`config.mk`:
```
export PLATFORM = asap7
export DESIGN_NAME = frame_sequencer
export DESIGN_NICKNAME = d
export VERILOG_FILES = /design/src/rtl/frame_sequencer.sv
export SDC_FILE = /design/constraint.sdc
export NUM_CORES = 1
export LEC_CHECK = 0
export ABC_AREA = 1
export BUFFER_PORTS_ARGS = -buffer_cell BUFx2_ASAP7_75t_R
export CAP_MARGIN = 25
export CORE_ASPECT_RATIO = 1.75
export CORE_MARGIN = 1
export CORE_UTILIZATION = 46
export CORNER = WC
export DETAILED_ROUTE_END_ITERATION = 16
export PLACE_DENSITY_LB_ADDON = 0.12
export SLEW_MARGIN = 10
export SYNTH_ARGS = -nofsm -noshare
export SYNTH_HDL_FRONTEND = slang
export SYNTH_SLANG_ARGS = --single-unit
```
`constraint.sdc`:
```
# times in ps, capacitances in fF
create_clock -name clk -period 470 [get_ports clk]
set_clock_uncertainty 10 [all_clocks]
set_input_delay 94 -clock clk [delete_from_list [all_inputs] [get_ports clk]]
set_output_delay 94 -clock clk [all_outputs]
set_load 5 [all_outputs]
```
`src/rtl/frame_sequencer.sv`:
```
// frame_sequencer: pulls FRAME_LEN samples per frame from a window buffer,
// forwards them downstream over a valid/ready link with frame position and
// last flags, then requests a window hop and waits for the refill to settle.
module frame_sequencer #(
    parameter int WIDTH     = 16,
    parameter int FRAME_LEN = 306,
    parameter int SETTLE    = 2
) (
    input  logic             clk,
    input  logic             rst_n,
    input  logic             enable_i,
    output logic             wb_start_move_o,
    output logic             wb_rd_en_o,
    input  logic [WIDTH-1:0] wb_data_i,
    input  logic             wb_valid_i,
    output logic [WIDTH-1:0] m_data_o,
    output logic             m_valid_o,
    input  logic             m_ready_i,
    output logic [9:0]       m_index_o,
    output logic             m_last_o,
    output logic [15:0]      frame_count_o,
    output logic             busy_o
);

    // Settle counter width: must hold the value SETTLE itself.
    localparam int SW = (SETTLE < 2) ? 1 : $clog2(SETTLE + 1);

    localparam logic [10:0]   LEN_V    = 11'(FRAME_LEN);
    localparam logic [9:0]    LAST_IDX = 10'(FRAME_LEN - 1);
    localparam logic [SW-1:0] SETTLE_V = SW'(SETTLE);

    typedef enum logic [1:0] {
        IDLE      = 2'd0,
        STREAM    = 2'd1,
        MOVE_REQ  = 2'd2,
        MOVE_WAIT = 2'd3
    } state_t;

    state_t            state_q, state_d;
    logic [10:0]       sample_cnt_q, sample_cnt_d;
    logic [SW-1:0]     settle_q, settle_d;
    logic [WIDTH-1:0]  m_data_q, m_data_d;
    logic [9:0]        m_index_q, m_index_d;
    logic              m_valid_q, m_valid_d;
    logic [15:0]       frame_count_q, frame_count_d;

    logic              rd_en;
    logic              handshake;
    logic              last;

    // Pop a sample whenever the output register is free (or draining this
    // cycle) and the frame still has samples left to fetch.
    always_comb begin
        rd_en     = (state_q == STREAM) & wb_valid_i & (~m_valid_q | m_ready_i)
                    & (sample_cnt_q < LEN_V);
        handshake = m_valid_q & m_ready_i;
        last      = m_valid_q & (m_index_q == LAST_IDX);
    end

    // Next-state and datapath update.
    always_comb begin
        state_d       = state_q;
        sample_cnt_d  = sample_cnt_q;
        settle_d      = settle_q;
        m_data_d      = m_data_q;
        m_index_d     = m_index_q;
        m_valid_d     = m_valid_q;
        frame_count_d = frame_count_q;

        case (state_q)
            IDLE: begin
                if (enable_i) begin
                    state_d      = STREAM;
                    sample_cnt_d = '0;
                end
            end

            STREAM: begin
                if (rd_en) begin
                    m_data_d     = wb_data_i;
                    m_index_d    = sample_cnt_q[9:0];
                    m_valid_d    = 1'b1;
                    sample_cnt_d = sample_cnt_q + 11'd1;
                end else if (handshake) begin
                    m_valid_d = 1'b0;
                end
                // Last sample accepted: the counter is exhausted, so no new
                // load can coincide with this handshake.
                if (handshake && last) begin
                    state_d       = MOVE_REQ;
                    frame_count_d = frame_count_q + 16'd1;
                end
            end

            MOVE_REQ: begin
                settle_d = '0;
                state_d  = enable_i ? MOVE_WAIT : IDLE;
            end

            MOVE_WAIT: begin
                // wb_valid_i is not trusted until the refill has had SETTLE cycles.
                if (settle_q != SETTLE_V) begin
                    settle_d = settle_q + 1'b1;
                end else if (wb_valid_i) begin
                    state_d      = STREAM;
                    sample_cnt_d = '0;
                end
            end

            default: state_d = IDLE;
        endcase
    end

    // State and datapath registers.
    always_ff @(posedge clk or negedge rst_n) begin
        if (!rst_n) begin
            state_q       <= IDLE;
            sample_cnt_q  <= '0;
            settle_q      <= '0;
            m_data_q      <= '0;
            m_index_q     <= '0;
            m_valid_q     <= 1'b0;
            frame_count_q <= '0;
        end else begin
            state_q       <= state_d;
            sample_cnt_q  <= sample_cnt_d;
            settle_q      <= settle_d;
            m_data_q      <= m_data_d;
            m_index_q     <= m_index_d;
            m_valid_q     <= m_valid_d;
            frame_count_q <= frame_count_d;
        end
    end

    // Output mapping; everything here decodes to 0 while in reset.
    always_comb begin
        wb_rd_en_o      = rd_en;
        wb_start_move_o = (state_q == MOVE_REQ);
        busy_o          = (state_q != IDLE);
        m_data_o        = m_data_q;
        m_index_o       = m_index_q;
        m_valid_o       = m_valid_q;
        m_last_o        = last;
        frame_count_o   = frame_count_q;
    end

endmodule

```
`asap7_excerpts/config.mk`:
```
# Some lines of asap7/config.mk
# The design's config.mk overrides what is set with ?=.
export DONT_USE_CELLS          = *x1p*_ASAP7* *xp*_ASAP7*
export DONT_USE_CELLS          += SDF* ICG*
export MIN_ROUTING_LAYER       ?= M2
export MIN_CLK_ROUTING_LAYER   ?= M4
export MAX_ROUTING_LAYER       ?= M7
```
`asap7_excerpts/tech.lef`:
```
# Some lines of asap7/lef/asap7_tech_1x_201209.lef
LAYER M1
  TYPE ROUTING ;
  DIRECTION VERTICAL ;
  PITCH 0.036 ;
  WIDTH 0.018 ;
END M1
LAYER M2
  TYPE ROUTING ;
  DIRECTION HORIZONTAL ;
  WIDTH 0.018 ;
  PITCH 0.045 0.036 ;
END M2
LAYER M3
  TYPE ROUTING ;
  DIRECTION VERTICAL ;
  PITCH 0.036 ;
  WIDTH 0.018 ;
END M3
LAYER M4
  TYPE ROUTING ;
  DIRECTION HORIZONTAL ;
  PITCH 0.048 ;
  WIDTH 0.024 ;
END M4
LAYER M5
  TYPE ROUTING ;
  DIRECTION VERTICAL ;
  PITCH 0.048 ;
  WIDTH 0.024 ;
END M5
LAYER M6
  TYPE ROUTING ;
  DIRECTION HORIZONTAL ;
  PITCH 0.064 ;
  WIDTH 0.032 ;
END M6
LAYER M7
  TYPE ROUTING ;
  DIRECTION VERTICAL ;
  PITCH 0.064 ;
  WIDTH 0.032 ;
  TYPE ROUTING ;
  DIRECTION VERTICAL ;
END M7
# Some lines of asap7/lef/asap7sc7p5t_28_R_1x_220121a.lef
SITE asap7sc7p5t
  CLASS CORE ;
  SIZE 0.054 BY 0.270 ;
END asap7sc7p5t
```
`asap7_excerpts/setRC.tcl`:
```
# Some lines of asap7/setRC.tcl
# kohm/um and fF/um, for estimates until the routed wires are extracted.
set_layer_rc -layer M2 -resistance 4.62311E-02 -capacitance 1.84542E-01
set_layer_rc -layer M3 -resistance 3.63251E-02 -capacitance 1.53955E-01
set_layer_rc -layer M4 -resistance 2.03083E-02 -capacitance 1.89434E-01
set_layer_rc -layer M5 -resistance 1.93005E-02 -capacitance 1.71593E-01
set_layer_rc -layer M6 -resistance 1.18619E-02 -capacitance 1.76146E-01
set_layer_rc -layer M7 -resistance 1.25311E-02 -capacitance 1.47030E-01
set_wire_rc -signal -resistance 3.23151E-02 -capacitance 1.73323E-01
set_wire_rc -clock -resistance 5.13971E-02 -capacitance 1.44549E-01
```
`asap7_excerpts/cells.lib`:
```
/* An excerpt, not the whole library; the values are those that the flow read. It holds, for a
   selection of cell families, the type with the most total area after synthesis (run 1). It also
   covers part of the worst setup path after synthesis (run 1). Some of that path's arcs have their
   delay table, with only the index points near the path's slews and loads. Of an arc's conditions,
   only those that set its delay on the path are kept. The other tables are samples, cut to their
   first index points. All files have the units and conditions of the first. Everything else is left
   out. */
/* asap7/lib/NLDM/asap7sc7p5t_AO_RVT_SS_nldm_211120.lib.gz */
library (asap7sc7p5t_AO_RVT_SS_nldm_211120) {
  delay_model : table_lookup;
  capacitive_load_unit (1,ff);
  leakage_power_unit : "1pW";
  time_unit : "1ps";
  voltage_unit : "1V";
  nom_temperature : 100;
  nom_voltage : 0.63;
  operating_conditions (PVT_0P63V_100C) {
    process : 1;
    temperature : 100;
    voltage : 0.63;
  }
  lu_table_template (delay_template_7x7_x1) {
    variable_1 : input_net_transition;
    variable_2 : total_output_net_capacitance;
  }
  cell (AO21x1_ASAP7_75t_R) {
    area : 0.08748;
    pin (Y) {
      direction : output;
      function : "(A1 * A2) + (B)";
      max_capacitance : 46.08;
      timing () {
        related_pin : "B";
        timing_sense : positive_unate;
        timing_type : combinational;
        when : "(!A1 * A2)";
        cell_fall (delay_template_7x7_x1) {
          index_1 ("20, 40");
          index_2 ("0.72, 1.44, 2.88");
          values ( \
            "34.9007, 39.5338, 47.4676", \
            "39.6074, 44.2429, 52.202" \
          );
        }
      }
    }
    pin (A1) {
      direction : input;
      capacitance : 0.514506;
    }
    pin (A2) {
      direction : input;
      capacitance : 0.528252;
    }
    pin (B) {
      direction : input;
      capacitance : 0.529141;
    }
  }
}
/* asap7/lib/NLDM/asap7sc7p5t_INVBUF_RVT_SS_nldm_220122.lib.gz */
library (asap7sc7p5t_INVBUF_RVT_SS_nldm_211120) {
  lu_table_template (delay_template_7x7_x1) {
    variable_1 : input_net_transition;
    variable_2 : total_output_net_capacitance;
  }
  cell (INVx1_ASAP7_75t_R) {
    area : 0.04374;
    pin (Y) {
      direction : output;
      function : "!A";
      max_capacitance : 46.08;
      timing () {
        related_pin : "A";
        timing_sense : negative_unate;
        timing_type : combinational;
        cell_rise (delay_template_7x7_x1) {
          index_1 ("20, 40, 80");
          index_2 ("0.72, 1.44, 2.88, 5.76, 11.52");
          values ( \
            "15.21, 20.0288, 29.3156, 47.7034, 84.4857", \
            "20.1677, 26.8262, 36.9058, 55.3468, 92.0173", \
            "26.7299, 36.0015, 49.924, 70.5385, 107.323" \
          );
        }
      }
    }
    pin (A) {
      direction : input;
      capacitance : 0.578766;
    }
  }
}
/* asap7/lib/NLDM/asap7sc7p5t_OA_RVT_SS_nldm_211120.lib.gz */
library (asap7sc7p5t_OA_RVT_SS_nldm_211120) {
  lu_table_template (delay_template_7x7_x1) {
    variable_1 : input_net_transition;
    variable_2 : total_output_net_capacitance;
  }
  cell (OAI21x1_ASAP7_75t_R) {
    area : 0.11664;
    leakage_power () {
      value : 1909.21;
    }
    pin (Y) {
      direction : output;
      function : "(!A1 * !A2) + (!B)";
      max_capacitance : 46.08;
      timing () {
        related_pin : "B";
        timing_sense : negative_unate;
        timing_type : combinational;
        when : "(!A1 * A2)";
        cell_rise (delay_template_7x7_x1) {
          index_1 ("10, 20, 40, 80");
          index_2 ("0.72, 1.44");
          values ( \
            "10.0021, 12.4443", \
            "13.127, 16.0985", \
            "17.3281, 21.4782", \
            "22.5273, 28.4069" \
          );
        }
      }
    }
    pin (A1) {
      direction : input;
      capacitance : 1.02824;
    }
    pin (A2) {
      direction : input;
      capacitance : 0.874367;
    }
    pin (B) {
      direction : input;
      capacitance : 1.16756;
    }
  }
}
/* asap7/lib/NLDM/asap7sc7p5t_SEQ_RVT_SS_nldm_220123.lib */
library (asap7sc7p5t_SEQ_RVT_SS_nldm_220123) {
  lu_table_template (delay_template_7x7) {
    variable_1 : input_net_transition;
    variable_2 : total_output_net_capacitance;
  }
  power_lut_template (passive_power_template_7x1) {
    variable_1 : input_transition_time;
  }
  cell (DFFASRHQNx1_ASAP7_75t_R) {
    area : 0.37908;
    leakage_power () {
      value : 4004.39;
    }
    pin (QN) {
      direction : output;
      function : "IQN";
      max_capacitance : 46.08;
      timing () {
        related_pin : "CLK";
        timing_sense : non_unate;
        timing_type : rising_edge;
        cell_fall (delay_template_7x7) {
          index_1 ("5, 10");
          index_2 ("1.44, 2.88, 5.76");
          values ( \
            "89.6984, 103.894, 124.444", \
            "91.5516, 105.75, 126.286" \
          );
        }
      }
    }
    pin (CLK) {
      direction : input;
      capacitance : 0.433982;
      internal_power () {
        when : "(!D * !RESETN * !SETN * !QN)";
        rise_power (passive_power_template_7x1) {
          index_1 ("5, 10");
          values ( \
            "0.212268, 0.210696" \
          );
        }
      }
    }
    pin (D) {
      direction : input;
      capacitance : 0.527811;
    }
    pin (RESETN) {
      direction : input;
      capacitance : 0.704025;
    }
    pin (SETN) {
      direction : input;
      capacitance : 1.02641;
    }
    ff (IQN,IQNN) {
      clear : "!SETN";
      clocked_on : "CLK";
      next_state : "!D";
      preset : "!RESETN";
    }
  }
}
/* asap7/lib/NLDM/asap7sc7p5t_SIMPLE_RVT_SS_nldm_211120.lib.gz */
library (asap7sc7p5t_SIMPLE_RVT_SS_nldm_211120) {
  lu_table_template (delay_template_7x7_x1) {
    variable_1 : input_net_transition;
    variable_2 : total_output_net_capacitance;
  }
  cell (NAND2x1_ASAP7_75t_R) {
    area : 0.08748;
    leakage_power () {
      value : 1019.9;
    }
    pin (Y) {
      direction : output;
      function : "(!A) + (!B)";
      max_capacitance : 46.08;
      timing () {
        related_pin : "B";
        timing_sense : negative_unate;
        timing_type : combinational;
        cell_rise (delay_template_7x7_x1) {
          index_1 ("10, 20, 40, 80");
          index_2 ("0.72, 1.44, 2.88");
          values ( \
            "13.9611, 18.9133, 28.3629", \
            "17.548, 22.3197, 31.8669", \
            "23.1055, 29.3877, 39.2225", \
            "30.7731, 39.3122, 52.6255" \
          );
        }
        cell_fall (delay_template_7x7_x1) {
          index_1 ("20, 40, 80");
          index_2 ("0.72, 1.44");
          values ( \
            "13.6523, 17.3212", \
            "17.6222, 22.6604", \
            "22.5577, 29.4689" \
          );
        }
      }
    }
    pin (A) {
      direction : input;
      capacitance : 0.924899;
    }
    pin (B) {
      direction : input;
      capacitance : 0.924444;
    }
  }
  cell (NOR2x1_ASAP7_75t_R) {
    area : 0.08748;
    leakage_power () {
      value : 1352.53;
    }
    pin (Y) {
      direction : output;
      function : "(!A * !B)";
      max_capacitance : 46.08;
      timing () {
        related_pin : "B";
        timing_sense : negative_unate;
        timing_type : combinational;
        cell_fall (delay_template_7x7_x1) {
          index_1 ("40, 80");
          index_2 ("1.44, 2.88");
          values ( \
            "25.8017, 33.9297", \
            "35.2207, 46.3748" \
          );
        }
      }
    }
    pin (A) {
      direction : input;
      capacitance : 0.940205;
    }
    pin (B) {
      direction : input;
      capacitance : 0.955654;
    }
  }
}
```
Use of the excerpt's cells after synthesis (run 1)
instances and area
  cell type         number  area of all instances (um^2)
  DFFASRHQNx1       58      21.987
  NOR2x1            50      4.374
  OAI21x1           36      4.199
  NAND2x1           41      3.587
  AO21x1            33      2.887
  INVx1             60      2.624
  other types (20)  71      8.456
  all cells         349     48.114

Cell delays on the worst setup path before layout (run 1)
OpenSTA, ideal clock, no wires.

launch
  kind = flip-flop to flip-flop
  clock arrival at the launching flip-flop = 0.0 ps

arc by arc
  cell type    pins     edges       slew at the input (ps)  fanout  load (fF)  arc delay (ps)
  DFFASRHQNx1  CLK->QN  rise->fall  0.0                     4       4.17       111.3
  INVx1        A->Y     fall->rise  72.2                    4       2.86       47.2
  NAND2x1      B->Y     rise->fall  57.8                    2       1.03       22.3
  AO21x1       B->Y     fall->fall  25.2                    2       1.75       42.4
  NAND2x1      B->Y     fall->rise  25.1                    2       2.02       28.0
  NOR2x1       B->Y     rise->fall  41.2                    2       1.75       27.8
  INVx1        A->Y     fall->rise  49.8                    8       8.23       74.8
  OAI21x1      A1->Y    rise->fall  122.6                   1       1.17       30.6
  OAI21x1      B->Y     fall->rise  34.8                    1       0.53       15.2

at the end point
  data arrival time = 399.6 ps
  required time = 419.0 ps
  path slack = 19.3 ps

==> results of run 1 <==
==> metal layers <==
layer | vias up | share of wire (%)
M1 | 1342 | -
M2 | 1862 | 34
M3 | 140 | 54
M4 | 50 | 6.1
M5 | 2 | 6.1
M6 | 2 | 0
M7 | - | 0
==> worst max-delay path, stage by stage, from the launching register on <==
cell and delay (ps):
DFFASRHQNx1 103, INVx2 29, AND4x1 46, AND5x1 59
BUFx3 39
==> stage by stage <==
stage               setup WS (ps)  power (W)  utilization [%]
floorplan                    19.3   0.000313                -
global placement             28.2   0.000365             58.1
detailed placement           22.2   0.000367             58.1
CTS                         -1.90   0.000472             61.2
global route                -14.5   0.000490             61.4
finish                      -1.41   0.000472             61.4
==> sequential cells by signal (all words and copies together) (netlist names) <==
signal,flops
m_index_o,10
m_data_o,16
state_q,2
sample_cnt_q,11
frame_count_o,16
m_valid_o,1
settle_q,2
==> logic make-up after synthesis <==
family                 Yosys count  synth area share, %
buffers and inverters           72                 7.21
AND/OR/NAND/NOR                122                 24.0
flip-flops                      58                 45.7
AO/OA/AOI/OAI                   78                 17.0
other                            1               0.0909
XOR/XNOR                        18                 6.00
==> path summary, 6_finish.rpt <==
path	endpoint	slack, ps	cells past startpoint
setup reg to reg	sample_cnt_q[8]$_DFFE_PN0P_	21	10
min in group asynchronous	frame_count_o[11]$_DFFE_PN0P_	19	2
hold / removal	m_data_o[2]$_DFFE_PN0P_	18	2
max in group asynchronous	m_index_o[1]$_DFFE_PN0P_	288	3
setup / recovery	m_last_o	-1	4
hold reg to reg	sample_cnt_q[9]$_DFFE_PN0P_	75	1
==> synthesized netlist by cell type <==
master,number
BUFx2,9
NOR2x2,2
NAND2x1,41
XOR2x2,17
OR4x1,1
AOI21x1,5
AO21x1,33
INVx1,60
INVx2,2
AOI221x1,1
NAND3x2,1
XNOR2x2,1
AND3x1,9
OR3x1,3
OAI21x1,36
OA21x2,3
NOR2x1,50
INVx3,1
AND2x2,6
NAND3x1,5
DFFASRHQNx1,58
AND4x1,1
NOR3x1,1
NAND2x2,1
AND5x1,1
TIEHIx1,1
==> what timing repair did <==
action / 4_1_cts / 5_1_grt
hold endpoints to repair: 19 / 0
hold buffers: 1 / 0
pin swaps: 1 / 0
cloned: 0 / 0
setup buffers: 15 / 2
gates resized for setup: 3 / 4
endpoints found under the setup margin: 2 / 11
==> power breakdown <==
| part | switching (W) | internal, W |
|---|---|---|
| Sequential | 0.0000188 | 0.000123 |
| Combinational | 0.000146 | 0.0000860 |
| Clock | 0.0000458 | 0.0000513 |
==> final cells by class <==
type	instances	area (um^2)
fillers	583	39.1
multi-input cells	218	22.6
flip-flops and latches	58	22.0
repair buffers	100	7.58
inverters	63	2.86
well taps	98	2.86
tie cells	58	2.54
clock buffers	12	1.53
clock inverters	4	0.365
==> flow_summary.yaml, run 1 <==
floorplan:
  ios: 68
  initial_utilization_pct: 47.4
  die_area_um2: 151
  die_x_um: 9.73
  core_um2: 101
  rows: 49
  dieHeight_um: 15.5
detailed_routing:
  vias: 3398
  drt-initial-drc-count: 92
  drtAntennaViolNets: 0
  wl_m2_um: 324
  routedWlPerCell_um: 1.58
  wl_m3_um: 523
  wl_m4_um: 59
  drt_wl_total_um: 966
  avgViaCountPerCell: 5.56
  first_pass_iters: 3
  drc_errors: 0
placement:
  gp_congestion: 0.528
  dp.cells: 577
  io_buffers: 67
  placed_area_um2: 59.0
  dp_hpwl_um: 739
cells_and_area:
  final_common_cell: "BUFx2"
  areaGrowthSynthToFinish_pct: 29.5
  final_cells: 611
  final_area_um2: 62.3
  antenna_cells: 0
  drive_gt1_share_pct: 29.8
  final_cell_mix: "BUFx2 (90), DFFASRHQNx1 (58), TIEHIx1 (58)"
  nets: 529
critical_path:
  path_class: "register to primary output"
  crit_path_start: "m_valid_o$_DFFE_PN0P_"
  start_kind: "register"
  critPathRequiredTime_ps: 366
  cp-end-kind: "primary output"
  cp_max_fo: 4
  crit_arrival_ps: 367
  r2r_start: "state_q[1]$_DFFE_PN0P_"
clock_network:
  clkLatencyLatePin_ps: 91
  clk_pin_slew_worst_paths_ps: 35
  htreeDepth: 3
  numCtsBuffers: 9
  clock-sinks: 58
  root_buffer: "BUFx4"
  cts_buffer_depth: 2
  cts_tree: "done"
logic_synthesis:
  synth_area_um2: 48.1
  synth_seq_cells: 58
  synth_area_leaders: "DFFASRHQNx1 (46%), NOR2x1 (9.1%), OAI21x1 (8.7%)"
  syn-instance-count: 349
  synth_seq_area_share_pct: 45.7
  synth_cell_types: 26
  avgSynthCellArea_um2: 0.138
  yosysWarnings: 1
  synth_top_area_cell: "DFFASRHQNx1"
  synth.top_cell.area_share_pct: 45.7
grt:
  use_m3_pct: 18.1
  grt_pass1_vias: 3307
  grt_busiest_layer: "M3"
  use_m4_pct: 2.50
  grt_pass1_wl_mm: 1.59
  gr-total-overflow: 0
  use_m2_pct: 15.5
  grt_max_degree: 37
  grt_use_total_pct: 8.21
run:
  cap_violations: 0
sta:
  relSlewSlack_pct: 59.5
  setup_violations: 1
  period_share_pct: 100
  timing.fmax_mhz: 2120
  rsz0062_at_grt: "yes"
  layout_setup_ws_ps: -1.41
  drv_slew: 0
  hold_viol_final: 0
  tns_ps: -1.41
  fin_hold_ws_ps: 18.3
  period_needed_ps: 471
  worst_slew_pin_slew_ps: 130
run_status:
  failed_checks: "negative setup slack"
  status: "finished, violations left"
hold_path:
  min_path_type: "input pin to register"
  worstHoldStart: "wb_data_i[2]"
pwr:
  vdd_ir_drop_max_uv: 2000
  p_leak_nw: 663
  powerDensity_nw_per_um2: 7570
(Power assumes the default switching activity.)
==> run 2, diff against run 1 <==
--- a/config.mk
+++ b/config.mk
@@ -5,12 +5,11 @@
 export SDC_FILE = /design/constraint.sdc
 export NUM_CORES = 1
 export LEC_CHECK = 0
-export ABC_AREA = 1
 export BUFFER_PORTS_ARGS = -buffer_cell BUFx2_ASAP7_75t_R
 export CAP_MARGIN = 25
 export CORE_ASPECT_RATIO = 1.75
 export CORE_MARGIN = 1
-export CORE_UTILIZATION = 46
+export CORE_UTILIZATION = 40
 export CORNER = WC
 export DETAILED_ROUTE_END_ITERATION = 16
 export PLACE_DENSITY_LB_ADDON = 0.12
==> flow_summary.yaml, run 2 <==
clock_network:
  clkLatencyLatePin_ps: 89
  htreeDepth: 3
  cts_tree: "done"
  hold_buffers: 0
  root_buffer: "BUFx4"
  clock-sinks: 58
  clk_pin_slew_worst_paths_ps: 32
  cts_buffer_depth: 2
  numCtsBuffers: 9
pwr:
  p_leak_nw: 739
  powerDensity_nw_per_um2: 3270
  vdd_ir_drop_max_uv: 1020
hold_path:
  min_path_type: "input pin to async pin"
logic_synthesis:
  synth_common_cells: "DFFASRHQNx1 (58), INVx1 (55), AO21x1 (23)"
  avgSynthCellArea_um2: 0.148
  synth_area_leaders: "DFFASRHQNx1 (51%), INVx1 (5.6%), AO21x1 (4.7%)"
  synth_seq_cells: 58
  synth_flop_cell: "DFFASRHQNx1"
  synth.top_cell.area_share_pct: 51.3
  yosysMostFrequentCell: "DFFASRHQNx1"
  synth_seq_area_share_pct: 51.3
  yosysWarnings: 1
  async_flop_share_pct: 100
  synth_top_area_cell: "DFFASRHQNx1"
  synth_cell_types: 36
  synth_area_um2: 42.9
  syn-instance-count: 289
detailed_routing:
  vias: 3218
  routedWlPerCell_um: 1.66
  drtAntennaViolNets: 0
  drc_errors: 0
  wl_m4_um: 49
  first_pass_iters: 2
  drt_wl_total_um: 958
  wl_m2_um: 307
  wl_m3_um: 550
  avgViaCountPerCell: 5.58
  drt-initial-drc-count: 35
floorplan:
  ios: 68
  rows: 50
  core_um2: 105
  initial_utilization_pct: 40.8
  dieHeight_um: 15.7
  die_area_um2: 154
  die_x_um: 9.83
run:
  cap_violations: 0
sta:
  layout_setup_ws_ps: -11.0
  fin_hold_ws_ps: 13.9
  timing.fmax_mhz: 2080
  hold_viol_final: 0
  relSlewSlack_pct: 44.4
  drv_slew: 0
  rsz0062_at_grt: "yes"
  period_share_pct: 102
  setup_violations: 11
  worst_slew_pin_slew_ps: 178
  period_needed_ps: 481
grt:
  grt_max_degree: 38
  grt_use_total_pct: 7.86
  grt_pass1_vias: 3232
  gr-total-overflow: 0
  grt_pass1_wl_mm: 1.51
critical_path:
  r2r_start: "sample_cnt_q[2]$_DFFE_PN0P_"
  critPathRequiredTime_ps: 366
  cp_max_fo: 2
  r2r_slack_ps: -7
  crit_arrival_ps: 377
  cp-end-kind: "primary output"
  timing.rr.end: "sample_cnt_q[6]$_DFFE_PN0P_"
  start_kind: "register"
  path_class: "register to primary output"
  reg2reg_depth: 9
cells_and_area:
  final_cell_mix: "BUFx2 (109), DFFASRHQNx1 (58), TIEHIx1 (58)"
  antenna_cells: 0
  final_area_um2: 59.2
  final_cells: 577
  nets: 493
  areaGrowthSynthToFinish_pct: 38.2
  final_common_cell: "BUFx2"
  drive_gt1_share_pct: 43.0
placement:
  io_buffers: 67
  dp.cells: 533
  dp_hpwl_um: 688
  gp_congestion: 0.561
  placed_area_um2: 54.3
run_status:
  failed_checks: "negative setup slack"
  status: "finished, violations left"
## run 2: cell types whose count changed after synthesis, moves of 6 or more
cell / previous run / this run
XOR2x2: 17 / 0
AO21x1: 33 / 23
OA21x2: 3 / 14
AND2x2: 6 / 21
NOR2x1: 50 / 6
NAND2x1: 41 / 14
OR3x1: 3 / 11
XNOR2x2: 1 / 7
OR4x1: 1 / 11
OAI21x1: 36 / 8
## run 2: critical path, stage by stage, from the launching register on
cell and delay (ps):
DFFASRHQNx1 104, BUFx3 42, INVx3 11, AND4x2 55
OAI21x1 27, INVx3 18, BUFx6f 29
## run 2: logic make-up after synthesis
group	after synthesis	share of synthesized area, %
other	1	0.102
buffers and inverters	71	9.86
xor gates and xnor gates	10	3.84
and+or+nand+nor	85	18.6
AOI/OAI and AO/OA	64	16.3
DFF	58	51.3
## run 2: layout make-up
type | instances | area [um^2]
clock inverters | 2 | 0.160
flip-flops and latches | 58 | 22.0
clock buffers | 14 | 1.81
repair buffers | 127 | 10.1
inverters | 58 | 2.74
multi-input cells | 160 | 17.0
well taps | 100 | 2.92
tie cells | 58 | 2.54
fillers | 612 | 45.7
## run 2: how the worst max path moves through the flow
stage / start / endpoint / slack (ps) / depth (start not counted)
2_1_floorplan: state_q[0]$_DFFE_PN0P_ / wb_rd_en_o / 0.5 / 7
3_3_place_gp: state_q[1]$_DFFE_PN0P_ / wb_rd_en_o / -12 / 5
3_5_place_dp: state_q[1]$_DFFE_PN0P_ / wb_rd_en_o / -15 / 5
4_1_cts: m_valid_o$_DFFE_PN0P_ / frame_count_o[8]$_DFFE_PN0P_ / -19 / 6
5_1_grt: state_q[0]$_DFFE_PN0P_ / wb_rd_en_o / -28 / 6
6_report: state_q[0]$_DFFE_PN0P_ / wb_rd_en_o / -11 / 6
## run 2: what timing repair did
action,4_1_cts,5_1_grt
setup buffers,17,10
gates resized for setup,18,9
endpoints found under the setup margin,27,31
pin swaps,17,13
cloned,1,0
## run 2: metrics by stage
| stage | setup TNS (ps) | worst slack (ps) | util, % | total power, W |
|---|---|---|---|---|
| 2_1_floorplan | 0 | 0.536 | - | 0.0000891 |
| 3_3_place_gp | -30.7 | -11.8 | 51.7 | 0.0000963 |
| 3_5_place_dp | -93.0 | -15.1 | 51.7 | 0.0000964 |
| 4_1_cts | -151 | -19.1 | 55.5 | 0.000195 |
| 5_1_grt | -232 | -28.4 | 56.4 | 0.000200 |
| 6_report | -52.3 | -11.0 | 56.4 | 0.000194 |
## run 2: layer usage
layer  global-route usage (%)  vias up  part of all wire (%)
M7                          0        -                     0
M4                       1.99       53                   5.1
M2                       13.7     1767                    32
M1                          -     1252                     -
M3                       18.4      146                    57
M5                       3.80        0                   5.3
M6                          0        0                     0
## run 2: where the power goes
group	leakage, nW	switching (W)	internal (W)
Sequential	128	0.00000110	0.0000765
Combinational	575	0.0000109	0.00000537
Clock	35.2	0.0000417	0.0000577
Total	739	0.0000537	0.000140
